===== src/rtl/osc_net_pkg.sv =====
`default_nettype none
// ============================================================================
//  Module      : osc_net_pkg
//  Description : Shared types and default widths for oscillator-network stages.
//  Revision    : 1.0 - initial release
// ============================================================================
package osc_net_pkg;

    typedef enum logic [0:0] {
        S_IDLE = 1'b0,
        S_GATE = 1'b1
    } meter_state_t;

    localparam int c_default_cnt_w = 8;
    localparam int c_default_isi_w = 16;

endpackage : osc_net_pkg
`default_nettype wire


===== src/rtl/spike_sync_edge.sv =====
`default_nettype none
// ============================================================================
//  Module      : spike_sync_edge
//  Description : Two-flop synchroniser plus delay flop; emits a one-cycle rise pulse.
//  Revision    : 1.0 - initial release
// ============================================================================
module spike_sync_edge (
    input  logic clk,
    input  logic reset,
    input  logic spike_in,
    output logic rise
);

    logic r_sync1;
    logic r_sync2;
    logic r_dly;

    always_ff @(posedge clk or posedge reset) begin
        if (reset) begin
            r_sync1 <= 1'b0;
            r_sync2 <= 1'b0;
            r_dly   <= 1'b0;
        end else begin
            r_sync1 <= spike_in;
            r_sync2 <= r_sync1;
            r_dly   <= r_sync2;
        end
    end

    assign rise = r_sync2 & ~r_dly;

endmodule : spike_sync_edge
`default_nettype wire


===== src/rtl/spike_rate_meter.sv =====
`default_nettype none
// ============================================================================
//  Module      : spike_rate_meter
//  Description : Counts spikes per gate window and measures inter-spike interval,
//                with valid/ack result handshake and sticky overrun flag.
//  Revision    : 1.0 - initial release
// ============================================================================
module spike_rate_meter
    import osc_net_pkg::*;
#(
    parameter int GATE_CYCLES = 1000,
    parameter int CNT_W       = c_default_cnt_w,
    parameter int ISI_W       = c_default_isi_w
) (
    input  logic             clk,
    input  logic             reset,
    input  logic             enable,
    input  logic             spike_in,
    input  logic             result_ack,
    output logic [CNT_W-1:0] rate_count,
    output logic             rate_sat,
    output logic             result_valid,
    output logic             overrun,
    output logic [ISI_W-1:0] isi_cycles,
    output logic             isi_valid
);

    localparam int                    c_gate_w    = $clog2(GATE_CYCLES);
    localparam logic [c_gate_w-1:0]   c_gate_last = c_gate_w'(GATE_CYCLES - 1);
    localparam logic [CNT_W-1:0]      c_cnt_max   = '1;
    localparam logic [ISI_W-1:0]      c_isi_max   = '1;

    meter_state_t        r_state;
    logic [c_gate_w-1:0] r_gate_cnt;
    logic [CNT_W-1:0]    r_spike_cnt;
    logic                r_sat;
    logic                r_have_prev;
    logic [ISI_W-1:0]    r_isi_timer;

    logic                w_rise;
    logic                w_cnt_full;
    logic [CNT_W-1:0]    w_cnt_next;
    logic                w_sat_next;
    logic                w_win_done;

    spike_sync_edge u_sync_edge (
        .clk      (clk),
        .reset    (reset),
        .spike_in (spike_in),
        .rise     (w_rise)
    );

    // Count including the rise of the current cycle, so the closing cycle is not lost.
    assign w_cnt_full = (r_spike_cnt == c_cnt_max);
    assign w_cnt_next = w_cnt_full ? r_spike_cnt : r_spike_cnt + CNT_W'(w_rise);
    assign w_sat_next = r_sat | (w_rise & w_cnt_full);
    assign w_win_done = (r_state == S_GATE) && enable && (r_gate_cnt == c_gate_last);

    always_ff @(posedge clk or posedge reset) begin
        if (reset) begin
            r_state      <= S_IDLE;
            r_gate_cnt   <= '0;
            r_spike_cnt  <= '0;
            r_sat        <= 1'b0;
            r_have_prev  <= 1'b0;
            r_isi_timer  <= '0;
            rate_count   <= '0;
            rate_sat     <= 1'b0;
            result_valid <= 1'b0;
            overrun      <= 1'b0;
            isi_cycles   <= '0;
            isi_valid    <= 1'b0;
        end else begin
            isi_valid <= 1'b0;

            if (w_win_done) begin
                rate_count   <= w_cnt_next;
                rate_sat     <= w_sat_next;
                result_valid <= 1'b1;
            end else if (result_ack) begin
                result_valid <= 1'b0;
            end
            overrun <= (w_win_done & result_valid & ~result_ack) | (overrun & ~result_ack);

            case (r_state)
                S_IDLE: begin
                    r_gate_cnt  <= '0;
                    r_spike_cnt <= '0;
                    r_sat       <= 1'b0;
                    r_have_prev <= 1'b0;
                    r_isi_timer <= '0;
                    if (enable) r_state <= S_GATE;
                end
                S_GATE: begin
                    if (!enable) begin
                        r_state     <= S_IDLE;
                        r_gate_cnt  <= '0;
                        r_spike_cnt <= '0;
                        r_sat       <= 1'b0;
                        r_have_prev <= 1'b0;
                        r_isi_timer <= '0;
                    end else begin
                        if (w_win_done) begin
                            r_gate_cnt  <= '0;
                            r_spike_cnt <= '0;
                            r_sat       <= 1'b0;
                        end else begin
                            r_gate_cnt  <= r_gate_cnt + c_gate_w'(1);
                            r_spike_cnt <= w_cnt_next;
                            r_sat       <= w_sat_next;
                        end

                        if (w_rise) begin
                            if (r_have_prev) begin
                                isi_cycles <= r_isi_timer;
                                isi_valid  <= 1'b1;
                            end
                            r_isi_timer <= ISI_W'(1);
                            r_have_prev <= 1'b1;
                        end else if (r_isi_timer != c_isi_max) begin
                            r_isi_timer <= r_isi_timer + ISI_W'(1);
                        end
                    end
                end
                default: r_state <= S_IDLE;
            endcase
        end
    end

endmodule : spike_rate_meter
`default_nettype wire


===== config.mk =====
export PLATFORM = ihp-sg13g2
export DESIGN_NAME = spike_rate_meter
export DESIGN_NICKNAME = d
export VERILOG_FILES = /design/src/rtl/osc_net_pkg.sv /design/src/rtl/spike_sync_edge.sv /design/src/rtl/spike_rate_meter.sv
export SDC_FILE = /design/constraint.sdc
export NUM_CORES = 1
export LEC_CHECK = 0
export BUFFER_PORTS_ARGS = -buffer_cell sg13g2_buf_2
export CAP_MARGIN = 20
export CORE_UTILIZATION = 45
export DETAILED_ROUTE_END_ITERATION = 16
export PLACE_DENSITY = 0.64
export SLEW_MARGIN = 15
export SYNTH_ARGS = -nofsm -noshare
export SYNTH_HDL_FRONTEND = slang
export SYNTH_HIERARCHICAL = 1
export SYNTH_SLANG_ARGS = --single-unit

===== constraint.sdc =====
create_clock -name clk -period 2 [get_ports clk]
set_input_delay 0.4 -clock clk [delete_from_list [all_inputs] [get_ports clk]]
set_output_delay 0.4 -clock clk [all_outputs]
set_load 0.1 [all_outputs]

==> results of run 1 <==
[report_power, final]
| part | switching, mW | internal, mW |
|---|---|---|
| registers | 0.00533 | 1.85 |
| clock network | 0.381 | 0.619 |
| logic | 0.0382 | 0.0150 |
| total | 0.425 | 2.48 |
[flip-flops by register name, indices dropped and copies added, names as in the netlist]
name / flops
u_sync_edge/r_sync2: 1
r_gate_cnt: 10
isi_valid: 1
overrun: 1
u_sync_edge/r_sync1: 1
rate_sat: 1
result_valid: 1
r_spike_cnt: 8
isi_cycles: 16
r_isi_timer: 16
r_sat: 1
r_have_prev: 1
rate_count: 8
r_state: 1
u_sync_edge/r_dly: 1
[layer usage]
metal / vias to the layer above / part of all wire / track usage
Metal5: - / 0 / 0
Metal4: 0 / 0.0057 / 0
Metal3: 12 / 0.42 / 0.08083
Metal2: 901 / 0.57 / 0.1454
Metal1: 1110 / - / -
[synthesized netlist by cell type, types with 6 or more instances]
cell	n	share of area
nand4_1	10	0.020
xor2_1	7	0.019
and2_1	16	0.026
inv_1	6	0.0059
a21oi_1	24	0.040
dfrbpq_1	68	0.61
nand3_1	8	0.013
nand2b_1	7	0.012
mux2_1	26	0.086
nand2_1	14	0.019
and3_1	9	0.021
nor2_1	28	0.037
and4_1	8	0.021
o21ai_1	10	0.017
[final cells by class]
cell class,instances,area [um2]
clock buffers,17,391.9
repair buffers,53,446.3
flip-flops and latches,68,3331
multi-input cells,183,1999
fillers,646,5367
clock inverters,12,65.32
inverters,6,32.66
[path summary, 6_finish.rpt]
path	startpoint	to	slack, ps	depth (start not counted)
worst max register to register	r_gate_cnt[6]	rate_count[5]	650	5
max in group asynchronous	reset	overrun	1110	4
min in group asynchronous	reset	u_sync_edge/r_sync2	330	2
worst min register to register	u_sync_edge/r_sync1	u_sync_edge/r_sync2	200	0
worst min-delay path	spike_in	u_sync_edge/r_sync1	160	1
worst max-delay path	r_gate_cnt[6]	rate_count[5]	650	5
[cell families (layout without fill, tap and decap cells)]
logic type | after synthesis | after routing | share of synthesized area
multiplexers | 26 | 26 | 0.08589
AND/OR/NAND/NOR | 111 | 111 | 0.1906
XOR/XNOR | 11 | 11 | 0.02907
buffers and inverters | 16 | 88 | 0.02940
AO/OA/AOI/OAI | 35 | 35 | 0.05847
flip-flops | 68 | 68 | 0.6065
[per-stage QoR]
stage	setup slack [ps]	total power, mW	utilization
5_1_grt	527.4	3.003	0.5387
4_1_cts	636.6	2.932	0.5387
2_1_floorplan	254.5	1.907	-
3_5_place_dp	582.5	1.925	0.4994
6_report	649.3	2.906	0.5387
3_3_place_gp	562.0	1.923	0.4994
[worst max-delay path, cell delays in order, from the launching register on]
cell and delay (ps):
dfrbpq_1 210, nand4_1 160, nor4_2 300, and2_1 160
buf_1 200, mux2_1 210
==> reports/qor.csv, run 1 <==
metric;value;unit
status;finished, violations left;
violations;fanout limit;
wl_metal4;46;um
n_antenna_cell;0;
end_kind;flip-flop;
hold_class;in -> reg;
worstSetupPathType;reg -> reg;
layout_common_cells;68 x dfrbpq_1, 34 x buf_2, 28 x nor2_1;
place_congestion;0.4841;
dp.cells;310;
drc;0;
tritoncts;built;
synth_cell_types;26;
ant_nets;0;
timing.final.crit_share;0.6754;
clk_latency;330;ps
synth_flop_cell;dfrbpq_1;
synthCells;267;
leakagePower;366.7;nW
grt_pass1_wl;13030;um
maxCapViolCount;0;
grt_max_degree;17;
drv_fanout;1;
dr.pass1.iters;5;
layout.nets;334;
crit_required;2210;ps
slew_headroom;0.8255;
final_cells;339;
portBuffers;32;
wl_metal2;4622;um
area_delta_synth_final;14.11;%
cts-hold-fix-buffers;0;
cp_max_fo;8;
hold_slack;161.4;ps
maxSlewViolCount;0;
vias_per_cell;5.968;
num_rows;28;
htreeDepth;4;
yosys_warnings;4;
dieArea;21160;um2
peakVddDrop;7.763;mV
setup_tns;0;ps
synth.avg_cell_area;20.57;um2
setup_viol;0;
syn-cell-area;5492;um2
hold_violations;0;
fmax;0.7403;GHz
design_area;6267;um2
clock_sinks;68;
cts_root_buf;buf_4;
cts.repair.resized;0;
wl_metal3;3373;um
drt-total-wl;8041;um
coreArea;11630;um2
dp_hpwl;5911;um
cts-buffers-inserted;17;
finalClockSkew;5.549;ps
seq_area_frac_synth;0.6065;
cp.arrival;1560;ps
rsz0062_at_grt;false;
drt_iter0_markers;131;
wl_per_cell;23.72;um
track_usage;0.05453;
grt_pass1_vias;2133;
grt_overflow_total;0;
tightest_slew;437.6;ps
post_dp_cell_area;5810;um2
io_pins;33;
antenna_found_initial;0;
fin_crit;1351;ps
ys_ff_latch;68;
powerDensity;463.7;nW/um2
vias;2023;
cts_post_setup_buffers_inserted;0;
clk_pin_slew;30;ps
fp.dieH;145.5;um
critPathLaunchType;flip-flop;
start_util;0.4721;
clock_path_buffers;2;
layout_commonest_cell;dfrbpq_1;
fp.dieW;145.5;um
drive_gt1_frac;0.1593;
syn-num-nets;272;
taps;0;
Power figures use the tool's default switching activity.
==> run 2: changes to the inputs <==
- ABC_AREA: not set -> 1
- PLACE_DENSITY: 0.64 -> 0.67
- clock period: 2 -> 1.1 ns (I/O delays scaled with it)
==> reports/qor.csv, run 2 <==
metric;value;unit
rsz0062_at_grt;true;
clk_latency;330;ps
cp.arrival;1310;ps
drt-total-wl;8179;um
path_cells;inv_2 > nor2_2 > nand2_2 > nor2_2 > nand2_2 > nor2_2 > nand2_2 > xor2_1 > nand2_1 > inv_2 > o21ai_1;
leakagePower;333.6;nW
ys_ff_latch;68;
slew_headroom;0.9037;
crit_required;1310;ps
synth_cell_types;20;
grt_overflow_total;0;
seq_area_frac_synth;0.6364;
dp_hpwl;6075;um
setup_ws;-0.03475;ps
hold_class;in -> async;
layout_commonest_cell;dfrbpq_1;
htreeDepth;4;
synth_top_area_frac;0.6364;
fin_crit;1100;ps
drc;0;
violations;fanout limit, setup timing;
reg2reg_setup_slack;-0.03;ps
place_congestion;0.5096;
r2r-end;rate_count[6];
regArea;3344;um2
synth_flop_cell;dfrbpq_1;
vias_per_cell;5.253;
layout.nets;423;
design_area;6594;um2
end_kind;flip-flop;
ant_nets;0;
fp.dieH;142.9;um
clock_path_buffers;2;
hold_slack;152.4;ps
cp_max_fo;4;
track_usage;0.05886;
fin_util;0.5794;
fp.dieW;142.9;um
setup_tns;-0.03475;ps
grt_pass1_vias;2391;
nFillCells;623;
dr.pass1.iters;4;
setup_viol;1;
cpPeakStageDelay;190;ps
cts-buffers-inserted;17;
cts_root_buf;buf_4;
syn-cell-area;5235;um2
synth_common_cells;68 x dfrbpq_1, 58 x nand2_1, 47 x nor2_1, 46 x inv_1, 28 x a21oi_1;
antenna_found_initial;0;
hold_violations;0;
final_cells;431;
synthCells;313;
area_delta_synth_final;25.96;%
maxSlewViolCount;0;
timing.final.crit_share;1.000;
coreArea;11380;um2
dp.cells;394;
critPathLaunchType;flip-flop;
peakVddDrop;9.352;mV
tritoncts;built;
multi_input_area;1673;um2
worstSetupPathType;reg -> reg;
portBuffers;32;
clk_pin_slew;30;ps
grt_max_degree;17;
worst-path-buf-inv;2;
start_util;0.4600;
reg2regPathDepth;11;
io_pins;33;
critPathSlowestCell;dfrbpq_2;
num_rows;28;
yosys_warnings;4;
syn-num-nets;318;
wl_per_cell;18.98;um
synth.avg_cell_area;16.72;um2
post_dp_cell_area;5946;um2
grt_pass1_wl;13550;um
worstReg2RegStart;u_sync_edge/r_sync2;
vias;2264;
crit_family;simple AND/OR/NAND/NOR gates;
power.total;5.859;mW
drv_fanout;1;
yosys.area.top_type;dfrbpq_1;
drive_gt1_frac;0.2436;
path_depth;11;
taps;0;
yosysMostFrequentCell;dfrbpq_1;
fmax;0.9091;GHz
powerDensity;888.6;nW/um2
yosys-top-cells-area;dfrbpq_1 64%, nand2_1 8.0%, nor2_1 6.5%;
layout_common_cells;61 x dfrbpq_1, 52 x inv_1, 48 x nand2_1;
drt_iter0_markers;167;
dieArea;20410;um2
reg_top3;isi_cycles x16, r_isi_timer x16, r_gate_cnt x10;
place_ws;-38.14;ps
maxCapViolCount;0;
n_antenna_cell;0;
tightest_slew;241.6;ps
clock_sinks;68;
status;finished, violations left;
finalClockSkew;3.333;ps
-- run 2: cell types whose count changed in the layout (fill, tap and decap cells not counted), sizes merged, moves of 8 or more --
cell   delta
nand3    +10
mux2     -25
inv      +41
and2     -15
and3      -9
nand2    +44
nor3      +9
nor2     +19
and4      -8
buf      +40
nand4     -8
-- run 2: area by class of cell --
class | instances | share of cell area
inverter | 47 | 0.04073
sequential | 68 | 0.5072
timing repair buffer | 93 | 0.1258
clock inverter | 12 | 0.009906
multi-input combinational | 191 | 0.2537
clock buffer | 20 | 0.06274
-- run 2: how the worst max path moves through the flow --
| stage | start | endpoint | slack (ps) |
|---|---|---|---|
| 2_1_floorplan | r_isi_timer[4] | r_isi_timer[2] | -60 |
| 3_3_place_gp | r_gate_cnt[0] | rate_count[7] | -10 |
| 3_5_place_dp | r_gate_cnt[0] | rate_sat | -40 |
| 4_1_cts | u_sync_edge/r_sync2 | rate_count[6] | -2 |
| 5_1_grt | r_isi_timer[4] | r_isi_timer[4] | -100 |
| 6_report | u_sync_edge/r_sync2 | rate_count[6] | -0.03 |
-- run 2: what timing repair did --
item,4_1_cts,5_1_grt
pin swaps,2,11
gates resized for setup,5,28
hold endpoints to repair,2,1
gates cloned,0,0
setup buffers,1,2
setup endpoints to repair,10,53
hold buffers,2,1
-- run 2: power breakdown --
group,internal (mW),switching (mW)
clock,1.16,0.701
combinational,0.102,0.397
sequential,3.47,0.0298
-- run 2: cell families after synthesis --
kind of cell	count (synthesis)	synth area share
and+or+nand+nor	145	0.2198
DFF	68	0.6364
buffers and inverters	54	0.06031
AOI/OAI and AO/OA	43	0.07452
xor gates and xnor gates	2	0.005546
muxes	1	0.003466
-- run 2: layer usage --
layer   vias to the layer above  GRT usage  routed length [um]
Metal1                     1284          -                   -
Metal5                        -          0                  13
Metal4                        3          0                 138
Metal2                      944     0.1457                4599
Metal3                       33    0.09525                3428
-- run 2: worst register-to-register path, delay by kind of cell (launching register included) --
kind,cells,stage delay (ps)
simple gates,7,540
flops,1,190
xor+xnor,1,110
buf+inv,2,70
compound gates,1,70
==> run 3: changes to the inputs <==
- ABC_AREA: 1 -> 0
- PLACE_DENSITY: 0.67 -> 0.66
==> reports/qor.csv, run 3 (same netlist as run 1, synthesis figures left out) <==
metric;value;unit
tightest_slew;256.5;ps
multi_input_area;2010;um2
clock_sinks;68;
fp.dieH;145.5;um
ant_nets;0;
violations;fanout limit;
place_ws;26.66;ps
reg2reg_setup_slack;40;ps
worstReg2RegStart;u_sync_edge/r_sync2;
area_delta_synth_final;21.97;%
fin_crit;1059;ps
slew_headroom;0.8977;
grt_pass1_wl;14130;um
cp.arrival;1280;ps
drv_fanout;1;
clk_pin_slew;30;ps
end_kind;flip-flop;
worstSetupEndpoint;rate_count[6];
worstSetupPathType;reg -> reg;
drc;0;
dieArea;21160;um2
crit_required;1320;ps
regArea;3333;um2
timing.final.crit_share;0.9623;
setup_tns;0;ps
reg2regPathDepth;5;
wl_per_cell;22.76;um
startpoint;u_sync_edge/r_sync2;
grt.metal4_usage;0;
globalRoutemetal2Util;0.1511;
nFillCells;622;
path_cells;nor2b_2 > and3_1 > and3_2 > mux2_1 > mux2_1;
wl_metal2;4873;um
n_antenna_cell;0;
io_pins;33;
leakagePower;347.5;nW
drt_iter0_markers;101;
cts_root_buf;buf_4;
maxSlewViolCount;0;
num_rows;28;
cpMostUsedCell;mux2_1;
fp.dieW;145.5;um
place_congestion;0.4907;
clk_latency;340;ps
setup_viol;0;
fmax;0.9447;GHz
dp.cells;342;
powerDensity;792.6;nW/um2
grt_max_degree;17;
track_usage;0.05918;
grt_util_metal3;0.09282;
status;finished, violations left;
clock_path_buffers;2;
power.total;5.310;mW
fin_util;0.5758;
finalClockSkew;3.251;ps
design_area;6699;um2
start_util;0.4721;
final_cells;377;
vias_per_cell;5.687;
htreeDepth;4;
grt_overflow_total;0;
dp_hpwl;6154;um
drt-total-wl;8579;um
maxCapViolCount;0;
hold_violations;0;
taps;0;
grt_pass1_vias;2364;
layout.nets;372;
top_usage_layer;Metal2;
hold_class;in -> reg;
antenna_found_initial;0;
vias;2144;
dr.pass1.iters;4;
coreArea;11630;um2
critPathSlowestCell;dfrbpq_2;
layout_common_cells;67 x dfrbpq_1, 41 x buf_1, 40 x buf_2;
cts-buffers-inserted;17;
drive_gt1_frac;0.1989;
post_dp_cell_area;6129;um2
setup_ws;41.44;ps
critPathLaunchType;flip-flop;
peakVddDrop;11.17;mV
layout_commonest_cell;dfrbpq_1;
cp_max_fo;4;
reg_top3;isi_cycles x16, r_isi_timer x16, r_gate_cnt x10;
wl_metal3;3666;um
hold_slack;79.71;ps
wl_metal4;39;um
portBuffers;32;
r2r-end;rate_count[6];
cpPeakStageDelay;190;ps
tritoncts;built;
-- run 3: cell types whose count changed in the layout (fill, tap and decap cells not counted), sizes merged, moves of 9 or more --
cell,previous run,this run
nand3,18,8
nor3,13,4
nand2,58,14
and3,0,9
mux2,1,26
inv,59,18
and2,1,16
nor2,48,29
-- run 3: worst min-delay path by stage --
stage,from,to,slack [ps],depth (start not counted)
after floorplan,u_sync_edge/r_sync1,u_sync_edge/r_sync2,180,0
final,result_ack,overrun,80,3
after CTS,result_ack,overrun,70,3
after global routing,result_ack,overrun,60,3
after detailed placement,u_sync_edge/r_sync1,u_sync_edge/r_sync2,190,0
after global placement,u_sync_edge/r_sync2,u_sync_edge/r_dly,190,0
-- run 3: repair_timing --
action	in CTS	in global routing
setup endpoints to repair	4	40
hold buffers	2	0
pin swaps	0	6
endpoints found under the hold margin	2	0
setup buffers	0	4
gates resized for setup	1	13
-- run 3: area by class of cell --
| cell class | instances | share of cell area |
|---|---|---|
| inverters | 6 | 0.005146 |
| clock inverters | 12 | 0.009751 |
| flip-flops and latches | 68 | 0.4976 |
| repair buffers | 91 | 0.1289 |
| multi-input cells | 183 | 0.3001 |
| clock buffers | 17 | 0.05850 |
-- run 3: power breakdown --
part           total, mW  switching [mW]  internal [mW]
registers           3.37         0.00621           3.36
logic              0.129          0.0788         0.0503
clock network       1.82           0.687           1.13
total               5.31           0.772           4.54
-- run 3: critical path: cells and delay by family, from the launching register on --
kind / cells / cell delay, ps
flip-flops: 1 / 190
multiplexers: 2 / 290
AND/OR/NAND/NOR: 3 / 460
-- run 3: per-layer routing --
layer   vias up  part of all wire
Metal5        -                 0
Metal4        0            0.0045
Metal3       14              0.43
Metal2      933              0.57
Metal1     1197                 -
